### config.mk
export PLATFORM = ihp-sg13g2
export DESIGN_NAME = seq_addsub
export DESIGN_NICKNAME = d
export VERILOG_FILES = /design/src/rtl/seq_addsub_pkg.sv /design/src/rtl/seq_addsub_chunk_adder.sv /design/src/rtl/seq_addsub.sv
export SDC_FILE = /design/constraint.sdc
export NUM_CORES = 1
export LEC_CHECK = 0
export BUFFER_PORTS_ARGS = -buffer_cell sg13g2_buf_4
export CAP_MARGIN = 20
export CORE_MARGIN = 24
export CORE_UTILIZATION = 55
export CTS_BUF_LIST = sg13g2_buf_16
export DETAILED_ROUTE_END_ITERATION = 6
export GPL_TIMING_DRIVEN = 0
export PLACE_DENSITY = 0.82
export SLEW_MARGIN = 40
export SYNTH_ARGS = -nofsm -noshare
export SYNTH_HDL_FRONTEND = slang
export SYNTH_SLANG_ARGS = --single-unit
### constraint.sdc
create_clock -name clk -period 2.5 [get_ports clk]
set_input_delay 0.5 -clock clk [delete_from_list [all_inputs] [get_ports clk]]
set_output_delay 0.5 -clock clk [all_outputs]
set_load 0.01 [all_outputs]
### src/rtl/seq_addsub_pkg.sv
// ---------------------------------------------------------------------------
// seq_addsub_pkg
// Shared definitions for the chunk-serial adder/subtractor:
//   state_e        - controller states (IDLE, RUN, DONE)
//   DEFAULT_*      - default operand width and chunk size
//   chunk_count()  - number of chunks N = width / chunk
//   chunk_legal()  - parameter legality (chunk divides width, non-zero)
//   idx_width()    - bits needed for the chunk index (at least 1)
// ---------------------------------------------------------------------------
package seq_addsub_pkg;

  typedef enum logic [1:0] {
    ST_IDLE = 2'd0,
    ST_RUN  = 2'd1,
    ST_DONE = 2'd2
  } state_e;

  localparam int DEFAULT_WIDTH = 16;
  localparam int DEFAULT_CHUNK = 4;

  function automatic int chunk_count(input int width, input int chunk);
    return (chunk > 0) ? (width / chunk) : 0;
  endfunction

  function automatic bit chunk_legal(input int width, input int chunk);
    return (width > 0) && (chunk > 0) && (chunk <= width) && ((width % chunk) == 0);
  endfunction

  function automatic int idx_width(input int n);
    return (n > 1) ? $clog2(n) : 1;
  endfunction

endpackage : seq_addsub_pkg

### src/rtl/seq_addsub_chunk_adder.sv
// ---------------------------------------------------------------------------
// chunk_adder
// Purely combinational CHUNK-bit ripple-carry adder.
//   a, b   : chunk operands
//   ci     : carry in
//   sum    : chunk sum
//   co     : carry out of the chunk MSB
//   c_msb  : carry into the chunk MSB (feeds signed-overflow detection)
// ---------------------------------------------------------------------------
module chunk_adder #(
  parameter int CHUNK = 4
) (
  input  logic [CHUNK-1:0] a,
  input  logic [CHUNK-1:0] b,
  input  logic             ci,
  output logic [CHUNK-1:0] sum,
  output logic             co,
  output logic             c_msb
);

  always_comb begin
    logic c;
    c     = ci;
    c_msb = ci;
    sum   = '0;
    for (int i = 0; i < CHUNK; i++) begin
      if (i == CHUNK - 1) begin
        c_msb = c;
      end
      sum[i] = a[i] ^ b[i] ^ c;
      c      = (a[i] & b[i]) | (c & (a[i] ^ b[i]));
    end
    co = c;
  end

endmodule : chunk_adder

### src/rtl/seq_addsub.sv
// ---------------------------------------------------------------------------
// seq_addsub
// Sequential adder/subtractor that processes CHUNK bits per clock, LSB chunk
// first, through one shared chunk_adder. Subtraction is A + ~B + 1.
//   clk   : clock, rising edge
//   rst   : asynchronous active-high reset
//   start : request, accepted while IDLE or DONE
//   sub   : 0 = a+b, 1 = a-b (sampled with start)
//   a, b  : operands (sampled with start)
//   busy  : high in RUN (exactly N cycles per operation)
//   done  : one-cycle pulse when s/co/ovf carry a fresh result
//   s     : result modulo 2^WIDTH, held until the next done
//   co    : carry out of the MSB (for subtraction, 1 = no borrow)
//   ovf   : two's-complement signed overflow
// ---------------------------------------------------------------------------
module seq_addsub
  import seq_addsub_pkg::*;
#(
  parameter int WIDTH = DEFAULT_WIDTH,
  parameter int CHUNK = DEFAULT_CHUNK
) (
  input  logic             clk,
  input  logic             rst,
  input  logic             start,
  input  logic             sub,
  input  logic [WIDTH-1:0] a,
  input  logic [WIDTH-1:0] b,
  output logic             busy,
  output logic             done,
  output logic [WIDTH-1:0] s,
  output logic             co,
  output logic             ovf
);

  localparam int N     = chunk_count(WIDTH, CHUNK);
  localparam int IDX_W = idx_width(N);

  generate
    if (!chunk_legal(WIDTH, CHUNK)) begin : g_bad_params
      $error("seq_addsub: CHUNK must be non-zero and divide WIDTH");
    end
  endgenerate

  state_e                   state_q;
  state_e                   state_d;
  logic signed [WIDTH-1:0]  a_q;
  logic signed [WIDTH-1:0]  b_q;
  logic signed [WIDTH-1:0]  acc_q;
  logic signed [WIDTH-1:0]  acc_d;
  logic                     carry_q;
  logic [IDX_W-1:0]         idx_q;
  logic [CHUNK-1:0]         a_chunk;
  logic [CHUNK-1:0]         b_chunk;
  logic [CHUNK-1:0]         sum_chunk;
  logic                     c_out;
  logic                     c_msb;
  logic                     ready;
  logic                     accept;
  logic                     last;
  int                       base;

  assign ready  = (state_q == ST_IDLE) || (state_q == ST_DONE);
  assign accept = ready && start;
  assign last   = (idx_q == IDX_W'(N - 1));
  assign busy   = (state_q == ST_RUN);
  assign done   = (state_q == ST_DONE);

  // Chunk select: slice the current chunk out of the latched operands and
  // merge the new sum chunk into the accumulator image.
  always_comb begin
    base    = int'(idx_q) * CHUNK;
    a_chunk = a_q[base +: CHUNK];
    b_chunk = b_q[base +: CHUNK];
    acc_d   = acc_q;
    acc_d[base +: CHUNK] = sum_chunk;
  end

  chunk_adder #(
    .CHUNK (CHUNK)
  ) u_chunk_adder (
    .a     (a_chunk),
    .b     (b_chunk),
    .ci    (carry_q),
    .sum   (sum_chunk),
    .co    (c_out),
    .c_msb (c_msb)
  );

  always_ff @(posedge clk or posedge rst) begin
    if (rst) begin
      state_q <= ST_IDLE;
    end else begin
      state_q <= state_d;
    end
  end

  always_comb begin
    state_d = state_q;
    case (state_q)
      ST_IDLE: if (start) state_d = ST_RUN;
      ST_RUN:  if (last)  state_d = ST_DONE;
      // A start in DONE is taken straight away, giving back-to-back operation.
      ST_DONE: state_d = start ? ST_RUN : ST_IDLE;
      default: state_d = ST_IDLE;
    endcase
  end

  // Operand capture / chunk iteration: the accumulator is internal only;
  // s/co/ovf change solely on the edge that finishes the last chunk.
  always_ff @(posedge clk or posedge rst) begin
    if (rst) begin
      a_q     <= '0;
      b_q     <= '0;
      acc_q   <= '0;
      carry_q <= 1'b0;
      idx_q   <= '0;
      s       <= '0;
      co      <= 1'b0;
      ovf     <= 1'b0;
    end else if (accept) begin
      a_q     <= a;
      b_q     <= sub ? ~b : b;
      acc_q   <= '0;
      carry_q <= sub;
      idx_q   <= '0;
    end else if (state_q == ST_RUN) begin
      acc_q   <= acc_d;
      carry_q <= c_out;
      idx_q   <= idx_q + 1'b1;
      if (last) begin
        s   <= acc_d;
        co  <= c_out;
        ovf <= c_out ^ c_msb;
      end
    end
  end

endmodule : seq_addsub

### ihp-sg13g2_excerpts/config.mk
# Excerpt of ihp-sg13g2/config.mk
# The design's config.mk overrides what is set with ?=.
export DONT_USE_CELLS += \
sg13g2_lgcp_1 \
sg13g2_sighold \
sg13g2_slgcp_1 \
sg13g2_dfrbp_2
export MIN_ROUTING_LAYER    ?= Metal2
export MAX_ROUTING_LAYER    ?= Metal5
### ihp-sg13g2_excerpts/tech.lef
# Excerpt of ihp-sg13g2/lef/sg13g2_tech.lef
LAYER Metal1
  TYPE ROUTING ;
  DIRECTION HORIZONTAL ;
  PITCH 0.42 ;
  WIDTH 0.16 ;
END Metal1
LAYER Metal2
  TYPE ROUTING ;
  DIRECTION VERTICAL ;
  PITCH 0.48 ;
  WIDTH 0.20 ;
END Metal2
LAYER Metal3
  TYPE ROUTING ;
  DIRECTION HORIZONTAL ;
  PITCH 0.42 ;
  WIDTH 0.20 ;
END Metal3
LAYER Metal4
  TYPE ROUTING ;
  DIRECTION VERTICAL ;
  PITCH 0.48 ;
  WIDTH 0.20 ;
END Metal4
LAYER Metal5
  TYPE ROUTING ;
  DIRECTION HORIZONTAL ;
  PITCH 0.42 ;
  WIDTH 0.20 ;
END Metal5
# Excerpt of ihp-sg13g2/lef/sg13g2_stdcell.lef
SITE CoreSite
  CLASS CORE ;
  SIZE 0.48 BY 3.78 ;
END CoreSite
### ihp-sg13g2_excerpts/setRC.tcl
# Excerpt of ihp-sg13g2/setRC.tcl
# kohm/um and pF/um, for estimates until the routed wires are extracted.
set_layer_rc -layer Metal2 -resistance 2.53519E-03 -capacitance 1.69121E-04
set_layer_rc -layer Metal3 -resistance 1.54329E-03 -capacitance 1.82832E-04
set_layer_rc -layer Metal4 -resistance 6.31424E-04 -capacitance 1.66454E-04
set_layer_rc -layer Metal5 -resistance 6.84051E-04 -capacitance 8.57431E-05
set_wire_rc -signal -resistance 2.07259E-03 -capacitance 1.73072E-04
set_wire_rc -clock -resistance 2.48603E-03 -capacitance 1.44812E-04
### ihp-sg13g2_excerpts/cells.lib
/* Parts of the Liberty data used for synthesis and timing (excerpt, values as in the source).
   Cells: for some kinds of gate, the type with the most total area after synthesis of the first
   run. Some cells of the worst setup path after layout of the first run are included. Some of that
   path's arcs have their delay table, with only the index points near the path's slews and loads.
   Where several tables fit an arc's edges, the slowest sets its delay; tables that set no delay on
   this path are left out. The other tables are samples, cut to their first index points. Everything
   else is left out. */
/* ihp-sg13g2/lib/sg13g2_stdcell_typ_1p20V_25C.lib */
library (sg13g2_stdcell_typ_1p20V_25C) {
  delay_model : table_lookup;
  capacitive_load_unit (1,pf);
  leakage_power_unit : "1pW";
  time_unit : "1ns";
  voltage_unit : "1V";
  nom_temperature : 25;
  nom_voltage : 1.2;
  operating_conditions (sg13g2_stdcell_typ_1p20V_25C) {
    process : 1;
    temperature : 25;
    voltage : 1.2;
  }
  lu_table_template (TIMING_DELAY_7x7ds1) {
    variable_1 : input_net_transition;
    variable_2 : total_output_net_capacitance;
  }
  power_lut_template (passive_POWER_7x1ds1) {
    variable_1 : input_transition_time;
  }
  cell (sg13g2_buf_2) {
    area : 9.072;
    pin (X) {
      direction : "output";
      function : "A";
      max_capacitance : 0.6;
      timing () {
        related_pin : "A";
        timing_sense : positive_unate;
        timing_type : combinational;
        cell_rise (TIMING_DELAY_7x7ds1) {
          index_1 ("0.0186, 0.0966, 0.174, 0.3294");
          index_2 ("0.001, 0.0468");
          values ( \
            "0.0560683, 0.126202", \
            "0.0935084, 0.164723", \
            "0.117733, 0.190429", \
            "0.152792, 0.229717" \
          );
        }
      }
    }
    pin (A) {
      direction : "input";
      capacitance : 0.00261926;
      rise_capacitance : 0.002663;
      fall_capacitance : 0.00257552;
    }
  }
  cell (sg13g2_dfrbpq_1) {
    area : 48.9888;
    cell_leakage_power : 510.516;
    pin (Q) {
      direction : "output";
      function : "IQ";
      max_capacitance : 0.3;
    }
    pin (CLK) {
      direction : "input";
      capacitance : 0.00276968;
      rise_capacitance : 0.00296935;
      fall_capacitance : 0.00253673;
      internal_power () {
        rise_power (passive_POWER_7x1ds1) {
          index_1 ("0.0186, 0.0966");
          values ( \
            "0.0110468, 0.0106605" \
          );
        }
      }
    }
    pin (D) {
      direction : "input";
      capacitance : 0.00141962;
      rise_capacitance : 0.00140953;
      fall_capacitance : 0.00142972;
    }
    pin (RESET_B) {
      direction : "input";
      capacitance : 0.00508666;
      rise_capacitance : 0.00509659;
      fall_capacitance : 0.00507838;
    }
    ff (IQ,IQN) {
      clear : "RESET_B'";
      clocked_on : "CLK";
      next_state : "D";
    }
  }
  cell (sg13g2_mux2_1) {
    area : 18.144;
    cell_leakage_power : 246.339;
    pin (X) {
      direction : "output";
      function : "(!S*A0)+(S*A1)";
      max_capacitance : 0.3;
    }
    pin (A0) {
      direction : "input";
      capacitance : 0.00278055;
      rise_capacitance : 0.00282301;
      fall_capacitance : 0.00273808;
    }
    pin (A1) {
      direction : "input";
      capacitance : 0.00288461;
      rise_capacitance : 0.0029269;
      fall_capacitance : 0.00284232;
    }
    pin (S) {
      direction : "input";
      capacitance : 0.00505031;
      rise_capacitance : 0.00509659;
      fall_capacitance : 0.00500403;
    }
  }
  cell (sg13g2_mux4_1) {
    area : 38.1024;
    pin (X) {
      direction : "output";
      function : "(A0*(!S0*!S1))+(A1*(S0*!S1))+(A2*(!S0*S1))+(A3*(S0*S1))";
      max_capacitance : 0.3;
      timing () {
        related_pin : "S1";
        timing_sense : positive_unate;
        timing_type : combinational;
        when : "(!A0 * A2 * !S0)";
        cell_rise (TIMING_DELAY_7x7ds1) {
          index_1 ("0.174, 0.3294");
          index_2 ("0.001, 0.0234, 0.039");
          values ( \
            "0.123687, 0.204911, 0.250162", \
            "0.151923, 0.236424, 0.281716" \
          );
        }
      }
    }
    pin (A0) {
      direction : "input";
      capacitance : 0.0027824;
      rise_capacitance : 0.00282588;
      fall_capacitance : 0.00273892;
    }
    pin (A1) {
      direction : "input";
      capacitance : 0.00275974;
      rise_capacitance : 0.00280055;
      fall_capacitance : 0.00271894;
    }
    pin (A2) {
      direction : "input";
      capacitance : 0.00278105;
      rise_capacitance : 0.0028228;
      fall_capacitance : 0.0027393;
    }
    pin (A3) {
      direction : "input";
      capacitance : 0.00284281;
      rise_capacitance : 0.00288339;
      fall_capacitance : 0.00280222;
    }
    pin (S0) {
      direction : "input";
      capacitance : 0.00824878;
      rise_capacitance : 0.00983066;
      fall_capacitance : 0.0066669;
    }
    pin (S1) {
      direction : "input";
      capacitance : 0.00501805;
      rise_capacitance : 0.0050733;
      fall_capacitance : 0.0049628;
    }
  }
  cell (sg13g2_nand2_1) {
    area : 7.2576;
    cell_leakage_power : 81.2456;
    pin (Y) {
      direction : "output";
      function : "!(A*B)";
      max_capacitance : 0.3;
    }
    pin (A) {
      direction : "input";
      capacitance : 0.00288593;
      rise_capacitance : 0.00292764;
      fall_capacitance : 0.00284422;
    }
    pin (B) {
      direction : "input";
      capacitance : 0.00297812;
      rise_capacitance : 0.00309603;
      fall_capacitance : 0.0028602;
    }
  }
  cell (sg13g2_o21ai_1) {
    area : 9.072;
    cell_leakage_power : 126.64;
    pin (Y) {
      direction : "output";
      function : "!((A1+A2)*B1)";
      max_capacitance : 0.3;
      timing () {
        related_pin : "A1";
        timing_sense : negative_unate;
        timing_type : combinational;
        cell_fall (TIMING_DELAY_7x7ds1) {
          index_1 ("0.0966, 0.174, 0.3294");
          index_2 ("0.001, 0.0234");
          values ( \
            "0.0732122, 0.176555", \
            "0.089886, 0.206298", \
            "0.11147, 0.254549" \
          );
        }
      }
    }
    pin (A1) {
      direction : "input";
      capacitance : 0.00337155;
      rise_capacitance : 0.00346418;
      fall_capacitance : 0.00327892;
    }
    pin (A2) {
      direction : "input";
      capacitance : 0.0033406;
      rise_capacitance : 0.00352754;
      fall_capacitance : 0.00315366;
    }
    pin (B1) {
      direction : "input";
      capacitance : 0.00320963;
      rise_capacitance : 0.00329962;
      fall_capacitance : 0.00311964;
    }
  }
  cell (sg13g2_xnor2_1) {
    area : 14.5152;
    cell_leakage_power : 194.767;
    pin (Y) {
      direction : "output";
      function : "!(A^B)";
      max_capacitance : 0.3;
      timing () {
        related_pin : "A";
        timing_sense : non_unate;
        timing_type : combinational;
        cell_rise (TIMING_DELAY_7x7ds1) {
          index_1 ("0.174, 0.3294, 0.6408");
          index_2 ("0.001, 0.0234");
          values ( \
            "0.0990472, 0.246367", \
            "0.12188, 0.295512", \
            "0.150674, 0.374493" \
          );
        }
      }
    }
    pin (A) {
      direction : "input";
      capacitance : 0.00562179;
      rise_capacitance : 0.00565498;
      fall_capacitance : 0.0055886;
    }
    pin (B) {
      direction : "input";
      capacitance : 0.00508831;
      rise_capacitance : 0.00510961;
      fall_capacitance : 0.00506701;
    }
  }
}
### Word-level counts from Yosys, hierarchy flattened

Cells that the tools add are included.

* register bits after elaboration: 71
* bits of input ports: 36
* output and inout port bits: 20
* logic and storage cells: 61

* add/sub/neg operators: 2
* equal/unequal tests: 5
* shifts and indexed selects: 4
* muxes and demuxes: 12
* bitwise operators: 23
* reductions and logical operators: 6

Operators with widths (count)
* 16-bit two-way mux: 3
* 4-bit negator with 33-bit output: 1
* 4-bit by 33-bit variable shift with 16-bit output, first input constant: 1
* 4-bit by 33-bit indexed part select with 16-bit output: 1
* 16-bit by 5-bit indexed part select with 4-bit output: 2
* 16-bit bitwise mux: 1
* 16-bit inverter: 1
* 1-bit bitwise XOR: 9
* 1-bit bitwise AND: 8
* 2-bit two-way mux: 4
* 2-bit one-hot mux with 3 select lines: 1
* 2-bit equality test, second input constant: 2
* 1-bit bitwise OR: 4
* 1-bit two-way mux: 3
* 3-bit AND reduction: 1
* 2-bit by 1-bit adder with 2-bit output, second input constant: 1
* 2-bit by 1-bit equality test with 1-bit output, second input constant: 1
* 2-bit zero test: 1
* 2-bit by 1-bit != test with 1-bit output, second input constant: 1
* 2-bit != test, second input constant: 1
* 2-bit AND reduction: 1
* 2-bit nonzero test: 1
* 1-bit logical AND: 1
* 1-bit logical OR: 1
* 1-bit inverter: 1

### Logic depth before layout (Yosys ltp)

Gate-level depths: netlist of the first run.

* word-level depth: 13
* depth in mapped cells: 8
* depth with buffers taken out: 6

### Hierarchy

Synthesis of the first run repeated with hierarchy kept, for this count alone.

* cells, all modules: 254
* area total of the unflattened synthesis: 5740.7 um^2

By module, submodules not included
* seq_addsub: times used 1, cells each 227, area each 5450.4 um^2, seq. area each 3282.2 um^2
* chunk_adder: times used 1, cells each 27, area each 290.3 um^2, seq. area each 0.0 um^2

### Least setup slack after synthesis of the first run

OpenSTA, ideal clock, no wires.

* kind: register -> register
* start point: register idx_q[0]
* end point: register acc_q[11]
* setup time: 130 ps
* arrival: 1206 ps
* required time: 2370 ps
* slack: 1163 ps
* cell stages (with the launch flop): 8
* buffers on the path: 1
* period minus slack after synthesis: 1337 ps
* path through: dfrbpq_1 > buf_16 > mux4_1 > o21ai_1 > a21o_1 > a22oi_1 > xnor2_1 > o21ai_1

* word-level cells in the longest chain between the ends: 13
* elaborated cells between the ends (all ways): 25
* classes of those cells: add/sub (1); shift (4); mux (3); bitwise (17)

Ends and longest elaborated chain
* start, declared: RTL line seq_addsub.sv:51 `logic [IDX_W-1:0] idx_q;`
* start signal, assigned: RTL line seq_addsub.sv:129 `idx_q <= idx_q + 1'b1;`
* 16-bit by 5-bit indexed part select with 4-bit output (on tied branches): RTL line seq_addsub.sv:72, seq_addsub.sv:73
* 1-bit bitwise XOR: RTL line seq_addsub_chunk_adder.sv:30, seq_addsub_chunk_adder.sv:31
* 1-bit bitwise AND: RTL line seq_addsub_chunk_adder.sv:31 `c = (a[i] & b[i]) | (c & (a[i] ^ b[i]));`
* 1-bit bitwise OR: RTL line seq_addsub_chunk_adder.sv:31
* 1-bit bitwise AND: RTL line seq_addsub_chunk_adder.sv:31
* 1-bit bitwise OR: RTL line seq_addsub_chunk_adder.sv:31
* 1-bit bitwise AND: RTL line seq_addsub_chunk_adder.sv:31
* 1-bit bitwise OR: RTL line seq_addsub_chunk_adder.sv:31
* 1-bit bitwise XOR: RTL line seq_addsub_chunk_adder.sv:30 `sum[i] = a[i] ^ b[i] ^ c;`
* 4-bit by 33-bit indexed part select with 16-bit output: RTL line seq_addsub.sv:75 `acc_d[base +: CHUNK] = sum_chunk;`
* 16-bit bitwise mux *: RTL line seq_addsub.sv:75
* 16-bit two-way mux *: RTL line seq_addsub.sv:126 `end else if (state_q == ST_RUN) begin`
* 16-bit two-way mux *: RTL line seq_addsub.sv:120 `end else if (accept) begin`
* end signal, assigned: RTL line seq_addsub.sv:114 `acc_q <= '0;`
* end signal, assigned: RTL line seq_addsub.sv:123 `acc_q <= '0;`
* end signal, assigned: RTL line seq_addsub.sv:127 `acc_q <= acc_d;`
* end, declared: RTL line seq_addsub.sv:48 `logic signed [WIDTH-1:0] acc_q;`

Mark *: on every way between the ends. The rest lies on a longest branch, timed or not. The select of a mux whose other input is x is not followed.
A chain may end at the register's enable or synchronous reset.

### Worst setup path after layout of the first run

* start point: register idx_q[1]
* end point: register acc_q[11]

Same word-level chain as after synthesis.

### The excerpt's cells in the synthesized netlist of the first run

Cells by type
* dfrbpq_1: count 67, total area 3282.2 um^2
* mux2_1: count 28, total area 508.0 um^2
* o21ai_1: count 40, total area 362.9 um^2
* mux4_1: count 8, total area 304.8 um^2
* nand2_1: count 40, total area 290.3 um^2
* xnor2_1: count 20, total area 290.3 um^2
* buf_2: count 2, total area 18.1 um^2
* other types (15): count 51, total area 500.7 um^2
* total: count 256, total area 5557.4 um^2

### Slew, load and delay along the final worst setup path of the first run

Loads are pin plus wire capacitance. Wire resistance can move a delay away from a plain table lookup.

* kind: register -> register
* launch clock arrival: 0.2081 ns

Arc by arc
* dfrbpq_1: pins CLK->Q, edge in and out rise->rise, input wire delay 0.0000 ns, slew at the input 0.0232 ns, fanout 4, load 0.0374 pF, arc delay 0.2623 ns, output arrival 0.4704 ns
* buf_2: pins A->X, edge in and out rise->rise, input wire delay 0.0004 ns, slew at the input 0.1568 ns, fanout 3, load 0.0192 pF, arc delay 0.1411 ns, output arrival 0.6119 ns
* buf_1: pins A->X, edge in and out rise->rise, input wire delay 0.0002 ns, slew at the input 0.0533 ns, fanout 8, load 0.0479 pF, arc delay 0.1979 ns, output arrival 0.8100 ns
* mux4_1: pins S1->X, edge in and out rise->rise, input wire delay 0.0016 ns, slew at the input 0.1998 ns, fanout 5, load 0.0269 pF, arc delay 0.2201 ns, output arrival 1.0316 ns
* a22oi_1: pins B2->Y, edge in and out rise->fall, input wire delay 0.0004 ns, slew at the input 0.1246 ns, fanout 2, load 0.0115 pF, arc delay 0.1207 ns, output arrival 1.1527 ns
* a21o_1: pins A2->X, edge in and out fall->fall, input wire delay 0.0002 ns, slew at the input 0.1032 ns, fanout 1, load 0.0053 pF, arc delay 0.1462 ns, output arrival 1.2992 ns
* a22oi_1: pins A2->Y, edge in and out fall->rise, input wire delay 0.0000 ns, slew at the input 0.0338 ns, fanout 4, load 0.0209 pF, arc delay 0.1840 ns, output arrival 1.4832 ns
* xnor2_1: pins A->Y, edge in and out rise->rise, input wire delay 0.0004 ns, slew at the input 0.2066 ns, fanout 4, load 0.0222 pF, arc delay 0.2484 ns, output arrival 1.7320 ns
* o21ai_1: pins A1->Y, edge in and out rise->fall, input wire delay 0.0001 ns, slew at the input 0.2200 ns, fanout 1, load 0.0034 pF, arc delay 0.1096 ns, output arrival 1.8417 ns

* arrival: 1.8417 ns
* required time: 2.5831 ns
* slack: 0.7414 ns

==> results of run 1 <==
## metrics by stage
stage          cells    util
6_report         362  0.7745
5_1_grt          362  0.7745
4_1_cts          362  0.7745
3_5_place_dp     332  0.6857
3_3_place_gp     310  0.6689
2_1_floorplan    256       -
## report_power, final
part           switching, uW  internal (uW)
logic                    806            770
registers                171           2130
clock network            380            994
total                   1360           3890
## cells in the final DEF (no fill, tap or decap), types with 2 or more instances in the layout
cell type / instances
mux2_1: 28
and2_1: 2
xnor2_1: 20
buf_4: 54
nor2b_1: 4
inv_1: 18
o21ai_1: 40
a21oi_1: 3
nor2_1: 4
buf_2: 2
xor2_1: 4
buf_1: 34
a22oi_1: 3
nand2b_1: 2
buf_16: 18
nand3_1: 4
mux4_1: 8
dfrbpq_1: 67
nand2_1: 40
a21o_1: 4
## critical path, stage by stage, from the launching register on
cell	delay [ns]
dfrbpq_1	0.26
buf_2	0.14
buf_1	0.20
mux4_1	0.22
a22oi_1	0.12
a21o_1	0.15
a22oi_1	0.18
xnor2_1	0.25
o21ai_1	0.11
## final timing paths
| check | start | to | slack [ns] | cells after the start |
|---|---|---|---|---|
| setup / recovery | idx_q[1] | acc_q[11] | 0.74 | 8 |
| hold / removal | b_q[7] | b_q[7] | 0.28 | 2 |
| setup reg to reg | idx_q[1] | acc_q[11] | 0.74 | 8 |
| hold reg to reg | b_q[7] | b_q[7] | 0.28 | 2 |
| max in group asynchronous | rst | s[8] | 1.18 | 6 |
| min in group asynchronous | rst | s[3] | 0.77 | 4 |
## per-layer routing
metal,global-route usage,vias to the layer above,part of all wire
Metal3,0.1121,32,0.45
Metal1,-,1147,-
Metal2,0.1675,992,0.52
Metal4,0,0,0.022
Metal5,0,-,0
## layout make-up
cell class	instances	area [um^2]
fill	358	2137
buffer	15	150.6
timing repair buffer	76	943.5
clock buffer	17	771.1
clock inverter	13	70.76
inverter	5	27.22
multi-input combinational	169	2097
sequential	67	3282
## logic make-up after synthesis
| group | after synthesis | synth area share |
|---|---|---|
| DFF | 67 | 0.5906 |
| muxes | 36 | 0.1463 |
| AOI/OAI and AO/OA | 50 | 0.08519 |
| buffers and inverters | 20 | 0.03200 |
| xor gates and xnor gates | 24 | 0.06268 |
| and+or+nand+nor | 59 | 0.08325 |
## state kept, by name, indices dropped and copies added, names as in the netlist
name and count:
a_q 16, ovf 1, idx_q 2, state_q 2
acc_q 12, co 1, b_q 16, carry_q 1
s 16
==> results.md, run 1 <==
- TritonCTS Buffers: 17
- Failing checks: max-fanout violations
- Synth cell count leaders: dfrbpq_1, nand2_1, o21ai_1
- Avg Cell Area, Syn: 21.71 um^2
- Post-synthesis register bit count: 67
- WL Metal4: 223 um
- Mapped cell area: 5558 um^2
- Max Cap Viol: 0
- Top cells by area, synth: dfrbpq_1, mux2_1, o21ai_1
- CTS Hold Bufs: 0
- Slew of the pin with the lowest slew margin: 0.2575 ns
- Top_reg_cell synth: dfrbpq_1
- Wire length per cell: 28.25 um
- Worst setup margin: ~0.74 ns
- Design Power: 5247 uW
- Routed length on Metal2: 5.353 mm
- Clock tree root driver cell: buf_16
- Final min period: 1.759 ns
- Startpoint Class: register
- Area share of the largest cell type after synthesis: 0.5906
- Final Skew: approximately 0.0025 ns
- Gpl congestion: 0.4980
- Count leader, synth: dfrbpq_1
- First-pass GRT wire length: roughly 16 mm
- Worst-skew pair later-pin latency: 0.21 ns
- Number of nets in the layout: 387
- Die area: 22060 um^2
- CTS tree: done
- Peak supply drop: 6.395 mV
- CTS resizes: 0
- ANT nets after route: 0
- Mapped Nets: 292
- Starting density of the core: 0.5862
- Hold Path Class: register to register
- Clock Path Buffers: 2
- Max-slew violation count: 0
- Setup CP Type: register to register
- Ys Warns: 1
- Power Dens Cells: 714.6 nW/um^2
- Slew headroom: 0.8973
- H-tree depth: 4
- IO buf count: between 50 and 60
- GRT overflow: 0
- Crit Path Max Fanout: 8
- Max-fanout violation count: 1
- Layout overhead on the synthesized area: 32.13%
- GRT Total Usage: 0.06839
- Mapped Cells: 256
- Die width: 148.5 um
- Endpoint class of the critical path: register
- Largest net degree at the start of global routing: 17
- Fin Setup TNS: 0 ns
- Hpwl dp: 7.833 mm
- Clk sink count: 67
- I/O pin count: 56
- Via count: 2171
- Leakage: 0.2060 uW
- Vias in the first global route: ~2400
- Synth area leader: dfrbpq_1
- Worst EP required: 2.58 ns
- Hold slack: approximately 0.28 ns
- Drt first pass iters: 4
- Endpoints failing setup: 0
- Fraction of layout cells with a size suffix above 1: 0.2044
- Post-CTS Setup Bufs: 0
- Register area share after synthesis: 0.5906
- Row Count: 25
- Peak Freq: between 0.5 and 0.6 GHz
- Status: finished with violations
- Worst Path Arrival: 1.84 ns
- Vias per cell: 5.997
- Setup WS pre-CTS: 0.7625 ns
- Area after DPL: approximately 6500 um^2
- Metal3 wire length: 4.648 mm
- # diodes: 0
- N_taps: 0
- DRC Markers: 0
- CTS clk-pin slew, worst paths: approximately 0.020 ns
- RSZ-0062 raised after global routing: no
- Final Instance Area: ~7300 um^2
- Final-report hold violation count: 0
- Drt total wl: 10.23 mm
- Core Region: 9480 um^2
- Final period util: 0.7034
- Die Y: 148.5 um
- Initial antenna violation count: 0
- Synth cell types: 22
- Drt initial violations: 98
No activity file was read; power rests on OpenSTA's default activity.
==> inputs of run 2 (changes only) <==
--- a/config.mk
+++ b/config.mk
@@ -8,11 +8,11 @@
 export BUFFER_PORTS_ARGS = -buffer_cell sg13g2_buf_4
 export CAP_MARGIN = 20
 export CORE_MARGIN = 24
-export CORE_UTILIZATION = 55
+export CORE_UTILIZATION = 50
 export CTS_BUF_LIST = sg13g2_buf_16
 export DETAILED_ROUTE_END_ITERATION = 6
 export GPL_TIMING_DRIVEN = 0
-export PLACE_DENSITY = 0.82
+export PLACE_DENSITY = 0.78
 export SLEW_MARGIN = 40
 export SYNTH_ARGS = -nofsm -noshare
 export SYNTH_HDL_FRONTEND = slang
==> constraint.sdc (replaced) <==
create_clock -name clk -period 1.55 [get_ports clk]
set_input_delay 0.31 -clock clk [delete_from_list [all_inputs] [get_ports clk]]
set_output_delay 0.31 -clock clk [all_outputs]
set_load 0.01 [all_outputs]
==> run 2 against run 1 <==
  * The flow still finishes with violations (max-fanout violations)
  * Fmax grew 16%
  * Count of clock-buffer cells in the layout is the same
  * Clock skew grew 0.0061 ns
  * Core utilization shrank 8.0 points
  * Critical path type unchanged
  * Highest routed layer unchanged
==> results.md, run 2 (synthesis gave the netlist of run 1 again) <==
- Status: finished with violations (unchanged)
- Failing checks: max-fanout violations (unchanged)
- Row Count: 27 (was 25)
- Final Skew: 0.008567 ns (was 0.002466 ns)
- Final-report hold violation count: 0 (unchanged)
- I/O pin count: 56 (unchanged)
- Layout overhead on the synthesized area: 34.08% (was 32.13%)
- DRC Markers: 0 (unchanged)
- H-tree depth: 4 (unchanged)
- Drt first pass iters: 4 (unchanged)
- CTS Hold Bufs: 0 (unchanged)
- Fraction of layout cells with a size suffix above 1: 0.2310 (was 0.2044)
- Slowest library cell on the worst path: mux4_1 (was dfrbpq_1)
- CTS clk-pin slew, worst paths: 0.02 ns (about the same)
- Final Instance Area: 7452 um^2 (was 7343 um^2)
- GRT Total Usage: 0.06202 (was 0.06839)
- Power Dens Cells: 1164 nW/um^2 (was 714.6 nW/um^2)
- Peak Freq: 0.6611 GHz (was 0.5686 GHz)
- Vias per cell: 5.829 (was 5.997)
- TritonCTS Buffers: 17 (unchanged)
- Crit-path most repeated cell: o21ai_1 (was a22oi_1)
- ANT nets after route: 0 (unchanged)
- Most frequent cells in the layout: dfrbpq_1, buf_4, nand2_1, o21ai_1, buf_1 (unchanged)
- Hold Path Class: register to register (unchanged)
- CP cell instances: buf_16, mux4_1, o21ai_1, a21o_1, a22oi_1, xnor2_1, buf_2, o21ai_1 (was buf_2, buf_1, mux4_1, a22oi_1, a21o_1, a22oi_1, xnor2_1, o21ai_1)
- Peak supply drop: 9.799 mV (was 6.395 mV)
- Starting density of the core: 0.5180 (was 0.5862)
- Wire length per cell: 28.10 um (was 28.25 um)
- Gpl congestion: 0.5018 (was 0.4980)
- CTS tree: done (unchanged)
- Hpwl dp: 7.878 mm (was 7.833 mm)
- Worst EP required: 1.63 ns (was 2.58 ns)
- First-pass GRT wire length: 16.03 mm (was 16.28 mm)
- Die width: 153.4 um (was 148.5 um)
- Startpoint Class: register (unchanged)
- Slew of the pin with the lowest slew margin: 0.2636 ns (was 0.2575 ns)
- Leakage: 0.2758 uW (was 0.2060 uW)
- N_taps: 0 (unchanged)
- Endpoints failing setup: 0 (unchanged)
- Max stage delay on crit path: 0.26 ns (about the same)
- # diodes: 0 (unchanged)
- Core Region: 10730 um^2 (was 9480 um^2)
- Die area: 23540 um^2 (was 22060 um^2)
- Setup CP Type: register to register (unchanged)
- Design Power: 8676 uW (was 5247 uW)
- Die Y: 153.4 um (was 148.5 um)
- Final min period: 1.513 ns (was 1.759 ns)
- RSZ-0062 raised after global routing: yes (was no)
- Clock tree root driver cell: buf_16 (unchanged)
- GRT overflow: 0 (unchanged)
- Max Cap Viol: 0 (unchanged)
- Commonest non-fill, non-tap cell in the layout: dfrbpq_1 (unchanged)
- Max-slew violation count: 0 (unchanged)
- IO buf count: 54 (unchanged)
- Clock Path Buffers: 2 (unchanged)
- Worst Path Buf+Inv: 2 (unchanged)
- Final period util: 0.9758 (was 0.7034)
- Number of nets in the layout: 393 (was 387)
- Clk sink count: 67 (unchanged)
- Drt initial violations: 83 (was 98)
- Slew headroom: 0.8949 (was 0.8973)
- Endpoint class of the critical path: register (unchanged)
- Via count: 2145 (was 2171)
- Largest net degree at the start of global routing: 17 (unchanged)
- # fillers: 471 (was 358)
- Max-fanout violation count: 1 (unchanged)
- Area after DPL: 6496 um^2 (was 6501 um^2)
- Delay-heaviest family, CP: compound AO/OA/AOI/OAI gates (unchanged)
- Initial antenna violation count: 0 (unchanged)
- Vias in the first global route: 2347 (was 2435)
- Top Registers: a_q x16, b_q x16, s x16 (unchanged)
- Crit Path Max Fanout: 5 (was 8)
- Drt total wl: 10.34 mm (was 10.23 mm)
- Worst Path Arrival: 1.59 ns (was 1.84 ns)
- Worst-skew pair later-pin latency: 0.21 ns (about the same)
[run 2: cell types whose count changed in the layout (fill, tap and decap cells not counted)]
cell and delta:
buf_1 -1, buf_2 +2, buf_4 +3, buf_8 +2, dfrbpq_1 -2, dfrbpq_2 +2, inv_1 -2, inv_2 +2
[run 2: final cells by class]
cell class	instances	area, um^2	area share
timing repair buffer	82	1031	0.1383
multi-input combinational	169	2097	0.2815
clock inverter	13	70.76	0.009496
inverter	5	30.84	0.004139
buffer	15	165.1	0.02216
sequential	67	3286	0.4410
clock buffer	17	771.1	0.1035
[run 2: repair_timing]
action	CTS	global route
endpoints found under the setup margin	18	17
gates resized for setup	5	6
pin swaps	1	6
setup buffers	2	5
[run 2: metal layers]
metal   wire length [um]  vias up  track usage  share of wire
Metal5                 0        -            0              0
Metal4               331        0    0.0005765          0.032
Metal3              4574       40      0.09716           0.44
Metal2              5435      948       0.1572           0.53
Metal1                 -     1157            -              -
[run 2: path summary, 6_finish.rpt]
path,startpoint,cells past startpoint,endpoint,slack (ns)
setup / recovery,idx_q[0],8,acc_q[11],0.04
hold / removal,b_q[13],2,b_q[13],0.28
setup reg to reg,idx_q[0],8,acc_q[11],0.04
hold reg to reg,b_q[13],2,b_q[13],0.28
max in group asynchronous,rst,5,b_q[10],0.51
min in group asynchronous,rst,3,s[12],0.45
[run 2: tightest hold or removal path: stages, from the launching register on]
cell and delay, ns:
dfrbpq_1 0.17, nand2_1 0.04, o21ai_1 0.04
[run 2: where the power goes]
group	total (uW)	switching [uW]	internal, uW
clock network	2220	618	1600
registers	3710	279	3430
logic	2740	1350	1390
total	8680	2250	6420
[run 2: metrics by stage]
step	setup TNS (ns)	utilization	setup WS, ns	instances	hold WS [ns]
2_1_floorplan	0	-	0.2132	256	0.2620
3_3_place_gp	-0.02444	0.5912	-0.01298	310	0.2708
3_5_place_dp	-1.988	0.6054	-0.1645	331	0.2760
4_1_cts	0	0.6865	0.001086	363	0.2678
5_1_grt	-0.1293	0.6946	-0.04016	368	0.2644
6_report	0	0.6946	0.03748	368	0.2836
==> inputs of run 3 (changes only) <==
--- a/config.mk
+++ b/config.mk
@@ -5,6 +5,7 @@
 export SDC_FILE = /design/constraint.sdc
 export NUM_CORES = 1
 export LEC_CHECK = 0
+export ABC_AREA = 1
 export BUFFER_PORTS_ARGS = -buffer_cell sg13g2_buf_4
 export CAP_MARGIN = 20
 export CORE_MARGIN = 24
@@ -13,6 +14,7 @@
 export DETAILED_ROUTE_END_ITERATION = 6
 export GPL_TIMING_DRIVEN = 0
 export PLACE_DENSITY = 0.78
+export RECOVER_POWER = 50
 export SLEW_MARGIN = 40
 export SYNTH_ARGS = -nofsm -noshare
 export SYNTH_HDL_FRONTEND = slang
==> run 3 against run 2 <==
  * Wire length increased by 20%
  * The flow finishes with violations (max-fanout violations, negative setup slack)
  * Via count increased by 29%
  * Global-route usage increased by 0.81 points
  * Worst hold slack improved by 0.0021 ns
  * Setup slack got worse by 0.10 ns
  * Sequential share of layout area decreased by 2.9 points
  * Register-to-register slack got worse by 0.10 ns
  * Critical path type unchanged
  * Die area increased by 3.2%
  * Clock skew decreased by 0.0044 ns
  * First-iteration DRC count increased to 2.7 times the previous value
==> results.md, run 3 <==
- Ys Warns: 1 (unchanged)
- Setup CP Type: register to register (unchanged)
- N_taps: 0 (unchanged)
- Crit-path most repeated cell: o21ai_1 (unchanged)
- Endpoints failing setup: 10 (was 0)
- Starting density of the core: 0.5301 (was 0.5180)
- Max-fanout violation count: 1 (unchanged)
- I/O pin count: 56 (unchanged)
- Status: finished with violations (unchanged)
- Row Count: 27 (unchanged)
- CTS Hold Bufs: 0 (unchanged)
- Final-report hold violation count: 0 (unchanged)
- DRC Markers: 0 (unchanged)
- Die width: 155.9 um (was 153.4 um)
- Clock Path Buffers: 2 (unchanged)
- Vias in the first global route: 2844 (was 2347)
- Mapped cell area: 5817 um^2 (was 5558 um^2)
- First-pass GRT wire length: 18.58 mm (was 16.03 mm)
- Worst setup margin: -0.06461 ns (was 0.03748 ns)
- Hpwl dp: 9.080 mm (was 7.878 mm)
- Min-delay src: b_q[15] (was b_q[13])
- Count leader, synth: dfrbpq_1 (unchanged)
- Peak Freq: 0.6193 GHz (was 0.6611 GHz)
- Multi-input combinational cell area: 2330 um^2 (was 2097 um^2)
- WHS Path Cells: 2 (unchanged)
- Delay-heaviest family, CP: compound AO/OA/AOI/OAI gates (unchanged)
- Avg Cell Area, Syn: 16.96 um^2 (was 21.71 um^2)
- Layout overhead on the synthesized area: 37.24% (was 34.08%)
- Final min period: 1.615 ns (was 1.513 ns)
- Drt first pass iters: 4 (unchanged)
- Gpl congestion: 0.5051 (was 0.5018)
- Commonest non-fill, non-tap cell in the layout: dfrbpq_1 (unchanged)
- Post-synthesis register bit count: 67 (unchanged)
- Max Cap Viol: 0 (unchanged)
- Fin Setup TNS: -0.4216 ns (was 0 ns)
- Top_reg_cell synth: dfrbpq_1 (unchanged)
- Drt total wl: 12.39 mm (was 10.34 mm)
- Via count: 2767 (was 2145)
- Max-slew violation count: 0 (unchanged)
- Register area share after synthesis: 0.5643 (was 0.5906)
- Die Y: 155.9 um (was 153.4 um)
- CTS clk-pin slew, worst paths: 0.02 ns (about the same)
- Vias per cell: 5.777 (was 5.829)
- Top cells by area, synth: dfrbpq_1, nand2_1, o21ai_1 (was dfrbpq_1, mux2_1, o21ai_1)
- CTS tree: done (unchanged)
- H-tree depth: 4 (unchanged)
- Final period util: 1.042 (was 0.9758)
- Slowest library cell on the worst path: dfrbpq_2 (was mux4_1)
- Number of nets in the layout: 504 (was 393)
- Drt initial violations: 224 (was 83)
- Synth cell types: 21 (was 22)
- Hold slack: 0.2857 ns (was 0.2836 ns)
- ANT nets after route: 0 (unchanged)
- Reg2Reg Setup Slack: -0.06 ns (was 0.04 ns)
- Max stage delay on crit path: 0.24 ns (was 0.26 ns)
- GRT overflow: 0 (unchanged)
- Worst Path Buf+Inv: 3 (was 2)
- Worst r2r src: idx_q[0] (unchanged)
- Clk sink count: 67 (unchanged)
- Largest net degree at the start of global routing: 17 (unchanged)
- Slew of the pin with the lowest slew margin: 0.2575 ns (was 0.2636 ns)
- Most frequent cells in the layout: dfrbpq_1, buf_1, nand2_1 (was dfrbpq_1, buf_4, nand2_1, o21ai_1, buf_1)
- Area share of the largest cell type after synthesis: 0.5643 (was 0.5906)
- Mapped Nets: 379 (was 292)
- Core Region: 10970 um^2 (was 10730 um^2)
- Min-Delay Endpoint: b_q[15] (was b_q[13])
- Startpoint Class: register (unchanged)
- Fin util: 0.7275 (was 0.6946)
- Endpoint class of the critical path: register (unchanged)
- Initial antenna violation count: 0 (unchanged)
- Final Skew: 0.004140 ns (was 0.008567 ns)
- IO buf count: 54 (unchanged)
- GRT Total Usage: 0.07015 (was 0.06202)
- Failing checks: max-fanout violations, negative setup slack (was max-fanout violations)
- Crit Path Max Fanout: 8 (was 5)
- CP cell instances: buf_8, buf_4, nand2_2, o21ai_1, nor2_2, xnor2_1, o21ai_1, xor2_1, buf_2, a21oi_2, o21ai_1 (was buf_16, mux4_1, o21ai_1, a21o_1, a22oi_1, xnor2_1, buf_2, o21ai_1)
- Die area: 24290 um^2 (was 23540 um^2)
- Mapped Cells: 343 (was 256)
- TritonCTS Buffers: 17 (unchanged)
- # diodes: 0 (unchanged)
- Worst-skew pair later-pin latency: 0.21 ns (about the same)
- FF-to-FF End: acc_q[10] (was acc_q[11])
- Fraction of layout cells with a size suffix above 1: 0.1962 (was 0.2310)
- FF/Latch Area: 3286 um^2 (unchanged)
- Slew headroom: 0.8973 (was 0.8949)
- Hold Path Class: register to register (unchanged)
- R2r worst-path depth: 11 (was 8)
- # fillers: 466 (was 471)
- Worst Path Arrival: 1.69 ns (was 1.59 ns)
- Synth cell count leaders: dfrbpq_1, nand2_1, o21ai_1 (unchanged)
- Clock tree root driver cell: buf_16 (unchanged)
- Synth area leader: dfrbpq_1 (unchanged)
- Worst EP required: 1.63 ns (about the same)
- Wire length per cell: 25.87 um (was 28.10 um)
- RSZ-0062 raised after global routing: yes (unchanged)
- Top Registers: a_q x16, b_q x16, s x16 (unchanged)
## run 3: cell count changes in the layout (fill, tap and decap cells not counted), sizes merged, moves of 3 or more
cell / change
nor2b: +6
o21ai: -5
dlygate4sd2: +9
nand2: +27
a21o: -4
nor2: +24
nand4: +3
mux2: -14
nand3: +16
inv: +15
buf: +18
mux4: -8
a21oi: +26
## run 3: metrics by stage
step | worst slack, ns | cells | instance area [um^2]
final | -0.06461 | 479 | 7983
after global placement | -0.07259 | 397 | 6603
after detailed placement | -0.3079 | 425 | 6806
after CTS | 0.007103 | 459 | 7717
after floorplan | 0.2448 | 343 | 5819
after global routing | -0.1852 | 479 | 7983
## run 3: cell families (layout without fill, tap and decap cells)
| kind of cell | count (synthesis) | after routing | synth area share |
|---|---|---|---|
| and+or+nand+nor | 135 | 135 | 0.1850 |
| AOI/OAI and AO/OA | 68 | 68 | 0.1073 |
| DFF | 67 | 67 | 0.5643 |
| buffers and inverters | 38 | 174 | 0.04741 |
| xor gates and xnor gates | 21 | 21 | 0.05240 |
| muxes | 14 | 14 | 0.04367 |
## run 3: timing repair
| action | in CTS | in global routing |
|---|---|---|
| setup buffers | 5 | 21 |
| pin swaps | 8 | 20 |
| resized for setup | 11 | 31 |
| endpoints found under the setup margin | 26 | 21 |
| endpoints found under the hold margin | 0 | 0 |
## run 3: final cells by class
type                    count  share of cell area
clock buffers              17             0.09659
multi-input cells         238              0.2918
flip-flops and latches     67              0.4116
plain buffers              16             0.02068
repair buffers            108              0.1559
clock inverters            13            0.008864
inverters                  20             0.01455
## run 3: how the worst max path moves through the flow
| stage | from | end | slack, ns | depth (start not counted) |
|---|---|---|---|---|
| after floorplan | idx_q[0] | acc_q[10] | 0.24 | 9 |
| after global placement | idx_q[0] | acc_q[10] | -0.07 | 9 |
| after detailed placement | idx_q[1] | s[10] | -0.31 | 11 |
| after CTS | idx_q[0] | acc_q[6] | 0.007 | 11 |
| after global routing | idx_q[0] | acc_q[10] | -0.19 | 11 |
| final | idx_q[0] | acc_q[10] | -0.06 | 11 |
## run 3: metal layers
layer / part of all wire / GRT usage / routed length (um) / vias up
Metal1: - / - / - / 1449
Metal2: 0.53 / 0.1782 / 6522 / 1233
Metal3: 0.42 / 0.1089 / 5194 / 85
Metal4: 0.055 / 0.001510 / 677 / 0
Metal5: 0 / 0 / 0 / -
## run 3: tightest hold or removal path, delay by kind of cell (launching register included)
kind | cells | cell delay [ns]
DFF | 1 | 0.17
and+or+nand+nor | 1 | 0.04
AOI/OAI and AO/OA | 1 | 0.04
Power of run 3 is left out: the tool's default activity adds up to more than one toggle a clock period on the data nets, which glitch-free logic cannot reach.
